$ cat config.mk
export PLATFORM = asap7
export DESIGN_NAME = if_fetch_seq
export DESIGN_NICKNAME = d
export VERILOG_FILES = /design/src/rtl/if_fetch_seq.sv
export SDC_FILE = /design/constraint.sdc
export NUM_CORES = 1
export LEC_CHECK = 0
export ABC_AREA = 1
export BUFFER_PORTS_ARGS = -buffer_cell BUFx2_ASAP7_75t_R
export CORE_ASPECT_RATIO = 2
export CORE_MARGIN = 2
export CORE_UTILIZATION = 25
export CORNER = TC
export DETAILED_ROUTE_END_ITERATION = 10
export GPL_TIMING_DRIVEN = 1
export PLACE_DENSITY = 0.48
export SLEW_MARGIN = 40
export SYNTH_ARGS = -nofsm -noshare
export SYNTH_HDL_FRONTEND = slang
export SYNTH_SLANG_ARGS = --single-unit
$ cat constraint.sdc
# times in ps, capacitances in fF
create_clock -name clk -period 1100 [get_ports clk]
set_input_delay 55 -clock clk [delete_from_list [all_inputs] [get_ports clk]]
set_output_delay 55 -clock clk [all_outputs]
set_load 5 [all_outputs]
$ cat src/rtl/if_fetch_seq.sv
// if_fetch_seq: RV32IC fetch sequencer. Converts pc_i into I-cache word reads,
// realigns 16/32-bit instructions (including word-straddling 32-bit ones) and
// presents them on a valid/ready handshake.
// Optional macro IF_LINE_REUSE_EN: keep the line buffer valid across handshakes so
// one word read can serve two compressed instructions. Undefined: the buffer is
// invalidated on every handshake.
module if_fetch_seq #(
    parameter int unsigned PC_W     = 32,
    parameter logic [31:0] NOP_INST = 32'h00000013
) (
    input  logic            clk,
    input  logic            rst_n,
    input  logic [PC_W-1:0] pc_i,
    input  logic            flush_i,
    input  logic            inst_ready_i,
    output logic            inst_valid_o,
    output logic [31:0]     inst_o,
    output logic            compressed_o,
    output logic            ic_read_o,
    output logic [PC_W-3:0] ic_addr_o,
    input  logic [31:0]     ic_rdata_i,
    input  logic            ic_stall_i
);

    typedef enum logic {StRun, StReq} state_e;

    state_e          r_state;
    logic            r_ic_read;
    logic [PC_W-3:0] r_ic_addr;
    logic [31:0]     r_buf_word;
    logic [PC_W-3:0] r_buf_addr;
    logic            r_buf_v;
    logic [15:0]     r_hi_hw;
    logic [PC_W-3:0] r_hi_addr;
    logic            r_hi_v;

    logic [PC_W-3:0] w_word;
    logic [PC_W-3:0] w_word_nxt;
    logic            w_hit;
    logic            w_strad_done;
    logic [15:0]     w_lo_hw;
    logic [15:0]     w_up_hw;
    logic            w_valid;
    logic [31:0]     w_inst;
    logic            w_comp;
    logic            w_need_hi;
    logic            w_miss;
    logic            w_unused;

    assign w_word       = pc_i[PC_W-1:2];
    assign w_word_nxt   = w_word + {{(PC_W-3){1'b0}}, 1'b1};
    assign w_hit        = r_buf_v && (r_buf_addr == w_word);
    // Upper half of a straddling instruction is sitting in the buffer, lower half in hold reg.
    assign w_strad_done = pc_i[1] && r_hi_v && (r_hi_addr == w_word) &&
                          r_buf_v && (r_buf_addr == w_word_nxt);
    assign w_lo_hw      = r_buf_word[15:0];
    assign w_up_hw      = r_buf_word[31:16];
    assign w_unused     = pc_i[0];

    // Decode what the buffered state can deliver for the current PC.
    always_comb begin
        w_valid   = 1'b0;
        w_inst    = NOP_INST;
        w_comp    = 1'b0;
        w_need_hi = 1'b0;
        w_miss    = 1'b0;
        if (r_state == StRun) begin
            if (w_strad_done) begin
                w_valid = 1'b1;
                w_inst  = {w_lo_hw, r_hi_hw};
            end else if (w_hit && !pc_i[1]) begin
                w_valid = 1'b1;
                if (w_lo_hw[1:0] != 2'b11) begin
                    w_comp = 1'b1;
                    w_inst = {16'h0000, w_lo_hw};
                end else begin
                    w_inst = r_buf_word;
                end
            end else if (w_hit && (w_up_hw[1:0] != 2'b11)) begin
                w_valid = 1'b1;
                w_comp  = 1'b1;
                w_inst  = {16'h0000, w_up_hw};
            end else if (w_hit) begin
                w_need_hi = 1'b1;
            end else begin
                w_miss = 1'b1;
            end
        end
        // A redirect suppresses delivery and any new read this cycle.
        if (flush_i) begin
            w_valid   = 1'b0;
            w_need_hi = 1'b0;
            w_miss    = 1'b0;
        end
    end

    assign inst_valid_o = w_valid;
    assign inst_o       = w_valid ? w_inst : NOP_INST;
    assign compressed_o = w_valid & w_comp;
    assign ic_read_o    = r_ic_read;
    assign ic_addr_o    = r_ic_addr;

    // Sequencer state, read request, line buffer and halfword hold register.
    always_ff @(posedge clk) begin
        if (!rst_n) begin
            r_state   <= StRun;
            r_ic_read <= 1'b0;
            r_ic_addr <= '0;
            r_buf_v   <= 1'b0;
            r_hi_v    <= 1'b0;
        end else begin
            unique case (r_state)
                StRun: begin
                    if (w_need_hi) begin
                        r_hi_hw   <= w_up_hw;
                        r_hi_addr <= w_word;
                        r_hi_v    <= 1'b1;
                        r_ic_addr <= w_word_nxt;
                        r_ic_read <= 1'b1;
                        r_state   <= StReq;
                    end else if (w_miss) begin
                        r_ic_addr <= w_word;
                        r_ic_read <= 1'b1;
                        r_state   <= StReq;
                    end
`ifndef IF_LINE_REUSE_EN
                    if (w_valid && inst_ready_i) begin
                        r_buf_v <= 1'b0;
                    end
`endif
                end
                StReq: begin
                    if (!ic_stall_i) begin
                        r_buf_word <= ic_rdata_i;
                        r_buf_addr <= r_ic_addr;
                        r_buf_v    <= 1'b1;
                        r_ic_read  <= 1'b0;
                        r_state    <= StRun;
                    end
                end
            endcase
            if (flush_i) begin
                r_hi_v <= 1'b0;
            end
        end
    end

endmodule
=== Word level (Yosys, flattened, before mapping) ===
Index checks and enable logic that the tools add are counted.

* Bits in registers: 142
* Input bits: 69
* Output and inout bits: 65
* Logic and storage cells: 79

* Add/sub/neg operators: 1
* Equality and inequality tests: 8
* Mux-type cells: 40
* Bitwise operators: 4
* Reduce and logical (&&, ||, !) cells: 17

{| class="wikitable"
|+ Operators with widths
! operator !! number
|-
| 2-to-1 mux 32 bit || 5
|-
| equality test 30 bit || 3
|-
| 2-to-1 mux 30 bit || 2
|-
| adder 30 x 1 -> 30 bit (second input constant) || 1
|-
| 2-to-1 mux 1 bit || 29
|-
| 2-to-1 mux 16 bit || 1
|-
| logical AND 1 bit || 8
|-
| AND reduction 2 bit || 4
|-
| inequality test 2 bit (second input constant) || 3
|-
| one-hot mux 1 bit (2 select lines) || 3
|-
| AND reduction 3 bit || 2
|-
| inequality test 3 bit (second input constant) || 1
|-
| NOT 1 bit || 3
|-
| inequality test 2 x 1 -> 1 bit (second input constant) || 1
|-
| nonzero test 2 bit || 1
|-
| OR reduction 2 bit || 1
|-
| AND 1 bit || 1
|-
| logical NOT 1 bit || 1
|}

=== Longest topological paths before layout ===
Gate-level depths: netlist of the first run.

* Word-level depth: 11
* Gate-level depth with buffers: 20
* Depth with buffers taken out: 17

=== Least setup slack after synthesis of the first run ===
No wires, ideal clock.

* Path type: input to output
* Start point: input port pc_i[10]
* End point: output port inst_o[22]
* Arrival time: 481.1 ps
* Data required time: 1045.0 ps
* Setup slack: 563.9 ps
* Stages: 18
* Buffers on the path: 2
* Cell sequence: BUFx3 -> NAND2x1 -> NOR2x1 -> NAND2x1 -> NOR2x1 -> NAND2x1 -> NAND3x1 -> NAND2x1 -> NAND2x1 -> NOR2x1 -> NAND2x1 -> NOR3x2 -> AND2x2 -> NOR2x2 -> NOR2x2 -> INVx3 -> BUFx3 -> AOI211x1

* Word-level cells in the longest chain between the ends: 9
* Elaborated cells between the ends (all ways): 19
* Classes of those cells: 1 x add/sub; 3 x eq/ne; 9 x mux; 6 x reduce/logical

{| class="wikitable"
|+ RTL lines
! item !! RTL line !! source
|-
| start, declared || 13 || <nowiki>input logic [PC_W-1:0] pc_i,</nowiki>
|-
| branches (longest 8 deep; another with adder 30 x 1 -> 30 bit) || - ||
|-
| 2-to-1 mux 32 bit * || 98 || <nowiki>assign inst_o = w_valid ? w_inst : NOP_INST;</nowiki>
|-
| end, declared || 17 || <nowiki>output logic [31:0] inst_o,</nowiki>
|}

Mark *: on every way between the ends.

=== Worst setup path after layout of the first run ===
* Start point: input port pc_i[2]
* End point: output port inst_o[1]

The elaborated chain is that of the path after synthesis.

==> reports/results.ini, run 1 <==
[cts]
cts-buffers-inserted = 17
clk_latency_ps = 83
htree_levels = 4
cts_tree = built
cts_root_buf = BUFx8
cts.sinks = 142
ctsResizeCount = 0
clock_path_buffers = 2
clk_pin_slew_ps = 14

[setup_path]
worstSetupPathType = in2out
cp.required_ps = 1045
crit_path_end_kind = primary output
cp_max_fo = 20
cp-start-kind = input port
cp_data_arrival_time_ps = 745

[floorplanning]
dieArea_sq_um = 855
core_sq_um = 618
io_pins = 134
die_h_um = 39.4
start_util_pct = 25.3
num_rows = 130
die_w_um = 21.7

[synth]
synth_cell_types = 37
yosysWarnings = 1
ys_ff_latch = 142
syn_area_sq_um = 157
syn_area_per_cell_sq_um = 0.119
ys_seq_area_share_pct = 26.4
syn_nets = 1381
syn_inst = 1312
synthFlopType = DFFHQNx1
synthArstFlopShare_pct = 0

[layout]
final.fill_count = 2917
layout_commonest_cell = NOR2x1
final_nets = 1507
most-common-layout-cells = NOR2x1 (196), BUFx2 (167), NAND2x1 (162)
multi_input_area_sq_um = 102
area_delta_synth_final_pct = 15.8
utilization_pct = 29.4
drive_gt1_share_pct = 27.3
seq_area_sq_um = 41.4
diodes = 0

[pwr]
clkPwrFrac_pct = 36.7
power.total_uw = 575
switching_share_pct = 33.5
seq_power_share_pct = 36.7
p_per_area_nw_per_um2 = 3170
p_int_uw = 382
combPwrFrac_pct = 26.6
p_switching_uw = 193
leakagePower_uw = 0.148
peakVddDrop_uv = 1170

[grt]
use_m3_pct = 16.2
use_m2_pct = 11.7
grt_busiest_layer = M3
grt_use_total_pct = 6.75
grt_pass1_wl_um = 6860
grt-ovfl-total = 0
grt_max_degree = 43
m4_usage_pct = 2.29
grt_pass1_vias = 10489

[detailed_routing]
routed_wl_um = 4820
dr.pass1.iters = 4
remaining_drc_errors = 0
wl_m2_um = 1600
antenna_left = 0
m4_length_um = 337
vias_per_cell = 6.57
avgRoutedWirePerCell_um = 2.82
num_vias = 11234
drtIter0Drc = 110
wl_m3_um = 2750

[placed_design]
io_buffers = 132
finalWeightedCongestion = 0.588
dp_hpwl_um = 3950

[job]
max_cap_violations = 0

[sta]
drv_slew = 0
setup_tns_ps = 0
final_hold_viol_count = 0
final.period_utilization_pct = 72.8
fin_crit_ps = 800
timing.fmax_mhz = 1250
rsz0062_at_grt = false
max_slew_margin_pct = 46.1
worstMarginPinSlew_ps = 172
clock_skew_ps = 8.01
final-setup-viol-count = 0
hold-worst-slack_ps = 6.40

[worst_hold_path]
hold_path.class = in2reg

[outcome]
outcome = complete, no violations

## cell usage after synthesis (10+ instances only)
library cell,number,area (sq um)
AND3x1,36,3.15
BUFx3,14,1.22
OA21x2,44,4.49
AND4x1,15,1.53
NOR2x1,196,17.1
AO21x1,105,9.19
AND2x2,21,1.84
OAI21x1,89,10.4
DFFHQNx1,142,41.4
NAND2x1,162,14.2
NOR3x1,31,4.97
XOR2x2,77,12.3
INVx1,151,6.60
OAI22x1,14,2.04
AOI211x1,17,2.97
BUFx2,54,3.94
AOI21x1,52,6.07
NAND2x2,10,1.46
NAND3x1,20,3.21
## stage by stage
stage          area (sq um)  worst slack, ps  cells
6_report                181              300   1711
5_1_grt                 181              277   1711
4_1_cts                 181              310   1709
3_5_place_dp            170              310   1643
3_3_place_gp            168              315   1635
2_1_floorplan           157              564   1312
## layer usage
layer / vias up / part of all wire, %
M3: 412 / 57
M5: 0 / 2.7
M4: 67 / 7.0
M2: 6263 / 33
M7: - / 0
M1: 4492 / -
M6: 0 / 0
## worst max-delay path, stage by stage
cell and delay [ps]:
BUFx2 34, NAND2x2 34, NOR2x2 43, NAND2x2 42
NOR2x1 46, NAND2x1 34, NAND3x1 15, NAND2x1 25
NAND2x1 15, NOR2x1 14, NAND2x1 17, NOR3x2 38
AND2x2 78, NOR2x2 41, NOR2x2 51, INVx3 47
AO21x1 34, BUFx2 28
## layout make-up
class                   instances  share of cell area (%)
inverters                     154                    3.75
multi-input cells             940                    56.1
clock buffers                  22                    3.58
repair buffers                183                    8.49
clock inverters                10                    1.05
well taps                     260                    4.18
flip-flops and latches        142                    22.8
## power by group through the flow
stage          Combinational, uW  Clock, uW  Sequential, uW
3_5_place_dp                 151          0             216
4_1_cts                      153        216             212
3_3_place_gp                 149          0             216
2_1_floorplan                127          0             210
6_report                     153        211             211
5_1_grt                      160        220             213
## state kept, by name, indices dropped and copies added, names as in the netlist
signal      count
r_buf_addr     30
ic_read_o       1
r_buf_v         1
r_buf_word     32
r_state         1
r_hi_v          1
r_hi_addr      30
ic_addr_o      30
r_hi_hw        16
## path summary, 6_finish.rpt
check | startpoint | cells after the start | end | slack, ps
hold reg to reg | r_hi_hw[0] | 1 | r_hi_hw[0] | 54
hold / removal | flush_i | 3 | r_hi_v | 6
setup / recovery | pc_i[2] | 18 | inst_o[1] | 300
setup reg to reg | r_buf_v | 15 | r_hi_addr[4] | 473
## cell families (layout without fill, tap and decap cells)
group / count (synthesis) / in the layout / share of synthesized area (%)
buffers and inverters: 230 / 369 / 8.53
flip-flops: 142 / 142 / 26.4
AO/OA/AOI/OAI: 324 / 324 / 22.7
AND/OR/NAND/NOR: 529 / 529 / 33.4
XOR/XNOR: 87 / 87 / 8.92
## timing repair
item / 4_1_cts / 5_1_grt
endpoints found under the hold margin: 34 / 0
setup buffers: 0 / 0
hold buffers: 34 / 0
Power figures use the tool's default switching activity.
==> run 2, diff against run 1 <==
==> constraint.sdc (replaced) <==
# times in ps, capacitances in fF
create_clock -name clk -period 740 [get_ports clk]
set_input_delay 37 -clock clk [delete_from_list [all_inputs] [get_ports clk]]
set_output_delay 37 -clock clk [all_outputs]
set_load 5 [all_outputs]
==> reports/results.ini, run 2 (synthesized netlist as in run 1, its figures left out) <==
[setup_path]
path_common_cell = NAND2x1
slowest_stage = AND2x2
r2r-start = r_buf_v
cp_data_arrival_time_ps = 663  ; -82 ps
path_buf_inv = 4  ; +1
startpoint = pc_i[2]
cp_max_fo = 18  ; -10%
worstPathCellList = BUFx2, BUFx2, NAND2x2, NOR2x2, NAND2x2, NOR2x1, NAND2x1, NAND3x1, NAND2x1, NAND2x1, NOR2x1, NAND2x1, NOR3x2, AND2x2, NOR2x2, NOR2x2, INVx3, AO21x1, BUFx2
worstSetupPathType = in2out
r2r_cells = 15  ; unchanged
cp_top_family = simple AND/OR/NAND/NOR gates
cp.required_ps = 703  ; -342 ps
crit_path_end_kind = primary output
max_stage_delay_ps = 57  ; -21 ps
r2r-end = ic_addr_o[2]
ff2ff_setup_slack_ps = 194  ; -280 ps
cp-start-kind = input port

[layout]
multi_input_area_sq_um = 102  ; unchanged
layout_commonest_cell = BUFx2
most-common-layout-cells = BUFx2 (228), NOR2x1 (196), NAND2x1 (162)
diodes = 0  ; unchanged
final_nets = 1572  ; +4.3%
final_area_sq_um = 185  ; +2.2%
drive_gt1_share_pct = 30.3  ; +3.0 points
largest_reg_flops = 32  ; unchanged
seq_area_sq_um = 41.4  ; unchanged
regMostFlops = r_buf_word
area_delta_synth_final_pct = 18.4
final.fill_count = 2969  ; +1.8%

[pwr]
peakVddDrop_uv = 1770  ; +51%
leakagePower_uw = 0.152  ; +2.7%
p_per_area_nw_per_um2 = 4610  ; +45%

[sta]
final-setup-viol-count = 0  ; unchanged
clock_skew_ps = 8.29  ; +0.282 ps
max_slew_margin_pct = 43.7  ; -2.4 points
worstMarginPinSlew_ps = 180  ; +7.61 ps
final.period_utilization_pct = 94.6
timing.fmax_mhz = 1430
fin_crit_ps = 700
final_hold_viol_count = 0  ; unchanged
rsz0062_at_grt = false
setup_tns_ps = 0  ; unchanged
drv_slew = 0  ; unchanged

[floorplanning]
core_sq_um = 618  ; unchanged
start_util_pct = 25.3  ; unchanged
die_h_um = 39.4  ; unchanged
dieArea_sq_um = 855  ; unchanged
io_pins = 134  ; unchanged
die_w_um = 21.7  ; unchanged
num_rows = 130  ; unchanged

[grt]
grt_pass1_vias = 10922  ; +4.1%
grt_use_total_pct = 6.83  ; +0.085 points
grt_max_degree = 47  ; +9.3%
grt_pass1_wl_um = 7010  ; +2.2%
grt-ovfl-total = 0  ; unchanged

[job]
max_cap_violations = 0  ; unchanged

[placed_design]
io_buffers = 132  ; unchanged
finalWeightedCongestion = 0.574  ; -2.5%
dp_hpwl_um = 4010  ; +1.6%
placed_cell_area_sq_um = 170  ; +0.10%

[cts]
cts.sinks = 142  ; unchanged
clock_path_buffers = 2  ; unchanged
ctsResizeCount = 0  ; unchanged
cts_tree = built
cts_setup_buffers = 0  ; unchanged
cts-buffers-inserted = 17  ; unchanged
clk_pin_slew_ps = 14  ; about the same
cts_root_buf = BUFx8
clk_latency_ps = 83  ; about the same
htree_levels = 4  ; unchanged

[detailed_routing]
vias_per_cell = 6.53  ; -0.55%
wl_m2_um = 1690  ; +5.7%
wl_m3_um = 2760  ; +0.47%
avgRoutedWirePerCell_um = 2.75  ; -2.5%
num_vias = 11583  ; +3.1%
drtIter0Drc = 116  ; +5.5%
routed_wl_um = 4870  ; +1.1%
antenna_left = 0  ; unchanged
dr.pass1.iters = 4  ; unchanged
remaining_drc_errors = 0  ; unchanged
m4_length_um = 250  ; -26%

[worst_hold_path]
whs_endpoint = r_hi_addr[1]
hp-start = pc_i[3]
hold_depth = 4  ; +1
hold_path.class = in2reg

[outcome]
outcome = complete, no violations

[run 2: final cells by class]
class,instances,share of cell area [%]
multi-input combinational,940,54.9
sequential,142,22.3
timing repair buffer,248,10.8
tap,260,4.09
inverter,154,3.67
clock buffer,21,3.49
clock inverter,9,0.684
[run 2: what timing repair did]
item | in CTS | in global routing
hold buffers | 95 | 0
endpoints found under the hold margin | 64 | 0
endpoints found under the setup margin | 0 | 0
[run 2: worst max-delay path by stage]
stage | end | depth (start not counted)
final | inst_o[1] | 19
after global routing | inst_o[30] | 19
after CTS | inst_o[1] | 19
after detailed placement | inst_o[1] | 18
after global placement | inst_o[0] | 18
after floorplan | inst_o[22] | 18
[run 2: power breakdown]
part           switching [uW]  internal [uW]
Clock                     114            193
Combinational             131            102
Sequential               38.3            276
[run 2: worst reg2reg max path, stage delays in order (launching register included)]
cell and delay (ps):
DFFHQNx1 78, NOR3x1 44, NAND2x1 23, NOR2x1 14, NAND2x1 14, NOR2x1 12
NAND2x1 18, NOR3x1 21, NAND3x1 28, NOR3x2 41, AND2x2 61, BUFx3 44
NOR3x2 17, BUFx6f 45, OAI21x1 53, AOI21x1 18
[run 2: metrics by stage]
stage | utilization (%) | total power [uW] | hold WS (ps) | instances | setup WS (ps)
4_1_cts | 29.9 | 862 | 1.11 | 1772 | 38.2
3_5_place_dp | 27.5 | 545 | 53.0 | 1647 | 58.2
3_3_place_gp | 27.3 | 543 | 53.0 | 1641 | 62.3
6_report | 30.0 | 855 | 9.61 | 1774 | 39.9
2_1_floorplan | - | 501 | 33.5 | 1312 | 240
5_1_grt | 30.0 | 882 | 4.88 | 1774 | 11.5
[run 2: routing by layer]
metal	vias up	GRT usage, %	share of wire (%)
M1	4618	-	-
M2	6463	12.4	35
M3	421	16.2	57
M4	81	1.60	5.1
M5	0	2.40	3.4
M6	0	0	0
M7	-	0	0
==> run 3, diff against run 2 <==
--- a/config.mk
+++ b/config.mk
@@ -13,7 +13,6 @@
 export CORNER = TC
 export DETAILED_ROUTE_END_ITERATION = 10
 export GPL_TIMING_DRIVEN = 1
-export PLACE_DENSITY = 0.48
 export SLEW_MARGIN = 40
 export SYNTH_ARGS = -nofsm -noshare
 export SYNTH_HDL_FRONTEND = slang
==> reports/results.ini, run 3 (synthesized netlist as in run 1, its figures left out) <==
[cts]
clock_path_buffers = 2  ; unchanged
clk_pin_slew_ps = 14  ; about the same
cts_hold_buffers = 98  ; +3.2%
cts.sinks = 142  ; unchanged
clk_latency_ps = 84  ; about the same
ctsResizeCount = 0  ; unchanged
cts_root_buf = BUFx8
cts_tree = built
htree_levels = 4  ; unchanged
cts-buffers-inserted = 17  ; unchanged
cts_setup_buffers = 0  ; unchanged

[detailed_routing]
m4_length_um = 341  ; +36%
avgRoutedWirePerCell_um = 2.60  ; -5.3%
vias_per_cell = 6.57  ; +0.68%
antenna_left = 0  ; unchanged
wl_m2_um = 1460  ; -14%
remaining_drc_errors = 0  ; unchanged
dr.pass1.iters = 4  ; unchanged
drtIter0Drc = 162  ; +40%
num_vias = 11682  ; +0.85%
wl_m3_um = 2610  ; -5.4%
routed_wl_um = 4620  ; -5.1%

[sta]
drv_slew = 0  ; unchanged
fin_ws_ps = 31.9  ; -7.97 ps
final.period_utilization_pct = 95.7  ; +1.1 points
setup_tns_ps = 0  ; unchanged
worstMarginPinSlew_ps = 172  ; -8.10 ps
max_slew_margin_pct = 46.3  ; +2.5 points
fin_crit_ps = 708  ; +7.97 ps
final_hold_viol_count = 0  ; unchanged
clock_skew_ps = 8.62  ; +0.322 ps
final-setup-viol-count = 0  ; unchanged
rsz0062_at_grt = false
timing.fmax_mhz = 1410  ; -1.1%

[layout]
diodes = 0  ; unchanged
final_nets = 1573  ; +0.064%
largest_reg_flops = 32  ; unchanged
most-common-layout-cells = BUFx2 (231), NOR2x1 (196), NAND2x1 (162)
drive_gt1_share_pct = 30.5  ; +0.14 points
regMostFlops = r_buf_word
layout_commonest_cell = BUFx2
area_delta_synth_final_pct = 18.5  ; about the same

[placed_design]
place_ws_ps = 59.2  ; +1.08 ps
finalWeightedCongestion = 0.583  ; +1.6%
dp_hpwl_um = 3840  ; -4.3%
io_buffers = 132  ; unchanged

[grt]
grt_pass1_wl_um = 6760  ; -3.6%
grt-ovfl-total = 0  ; unchanged
grt_pass1_vias = 11098  ; +1.6%
grt_max_degree = 47  ; unchanged
grt_use_total_pct = 6.52  ; -0.31 points

[floorplanning]
num_rows = 130  ; unchanged
core_sq_um = 618  ; unchanged
die_h_um = 39.4  ; unchanged
start_util_pct = 25.3  ; unchanged
dieArea_sq_um = 855  ; unchanged
die_w_um = 21.7  ; unchanged
io_pins = 134  ; unchanged

[setup_path]
r2r-start = r_buf_addr[9]
max_stage_delay_ps = 62  ; +5 ps
cp-start-kind = input port
cp_top_family = simple AND/OR/NAND/NOR gates
path_buf_inv = 4  ; unchanged
worstSetupPathType = in2out
cp_max_fo = 18  ; unchanged
ff2ff_setup_slack_ps = 189  ; -5 ps
cp_data_arrival_time_ps = 671  ; +8 ps
r2r-end = ic_addr_o[17]
cp.required_ps = 703  ; about the same
worstPathCellList = BUFx2, BUFx2, NAND2x2, NOR2x2, NAND2x2, NOR2x1, NAND2x1, NAND3x1, NAND2x1, NAND2x1, NOR2x1, NAND2x1, NOR3x2, AND2x2, NOR2x2, NOR2x2, INVx3, AO21x1, BUFx2
r2r_cells = 15  ; unchanged
crit_path_end_kind = primary output
path_common_cell = NAND2x1
slowest_stage = AND2x2

[worst_hold_path]
hp-start = pc_i[24]
hold_path.class = in2reg
whs_endpoint = r_hi_addr[22]
hold_depth = 3  ; -1

[pwr]
peakVddDrop_uv = 1750  ; -0.95%
p_per_area_nw_per_um2 = 4590  ; -0.61%
leakagePower_uw = 0.151  ; -0.67%

[job]
max_cap_violations = 0  ; unchanged

[outcome]
outcome = complete, no violations

[run 3: metrics by stage]
step           util, %  hold WS (ps)  instance area [sq um]  total power [uW]  instances
4_1_cts           30.0         0.233                    185               855       1775
2_1_floorplan        -          33.5                    157               501       1312
3_5_place_dp      27.5          52.9                    170               543       1645
5_1_grt           30.0          5.14                    185               874       1777
6_report          30.0          7.94                    185               850       1777
3_3_place_gp      27.2          53.1                    168               540       1639
[run 3: power by group]
group	internal [uW]	total (uW)	leakage, uW	switching, uW
Clock	180	303	0.0111	123
Sequential	276	314	0.0317	38.6
Combinational	102	233	0.108	131
Total	557	850	0.151	293
[run 3: cell type report]
| type | count | area [sq um] |
|---|---|---|
| tap | 260 | 7.58 |
| sequential | 142 | 41.4 |
| inverter | 154 | 6.79 |
| multi-input combinational | 940 | 102 |
| timing repair buffer | 249 | 19.8 |
| fill | 2845 | 432 |
| clock buffer | 19 | 5.82 |
| clock inverter | 13 | 2.30 |
[run 3: worst register-to-register path, stage by stage, from the launching register on]
cell and delay, ps:
DFFHQNx1 71, XOR2x2 50, INVx1 18, XOR2x2 29, NAND2x1 14, NOR2x1 14
NAND2x1 17, NOR2x1 15, NAND2x1 20, NOR3x2 37, AOI21x1 69, AND2x4 57
BUFx3 59, NAND2x1 35, NAND2x1 22, AOI21x1 12
[run 3: routing by layer]
layer | GRT usage, % | up-vias | part of all wire (%)
M4 | 2.08 | 85 | 7.4
M7 | 0 | - | 0
M5 | 2.81 | 0 | 4.6
M3 | 15.4 | 562 | 56
M6 | 0 | 0 | 0
M2 | 11.0 | 6413 | 32
M1 | - | 4622 | -
[run 3: how the worst max path moves through the flow]
stage                  start          to  slack [ps]  cells past startpoint
finish               pc_i[2]   inst_o[0]          32                     19
detailed placement   pc_i[2]   inst_o[0]          59                     18
global route         pc_i[2]  inst_o[27]           9                     19
global placement     pc_i[2]   inst_o[0]          68                     18
CTS                  pc_i[2]   inst_o[0]          40                     19
floorplan           pc_i[10]  inst_o[22]         240                     18
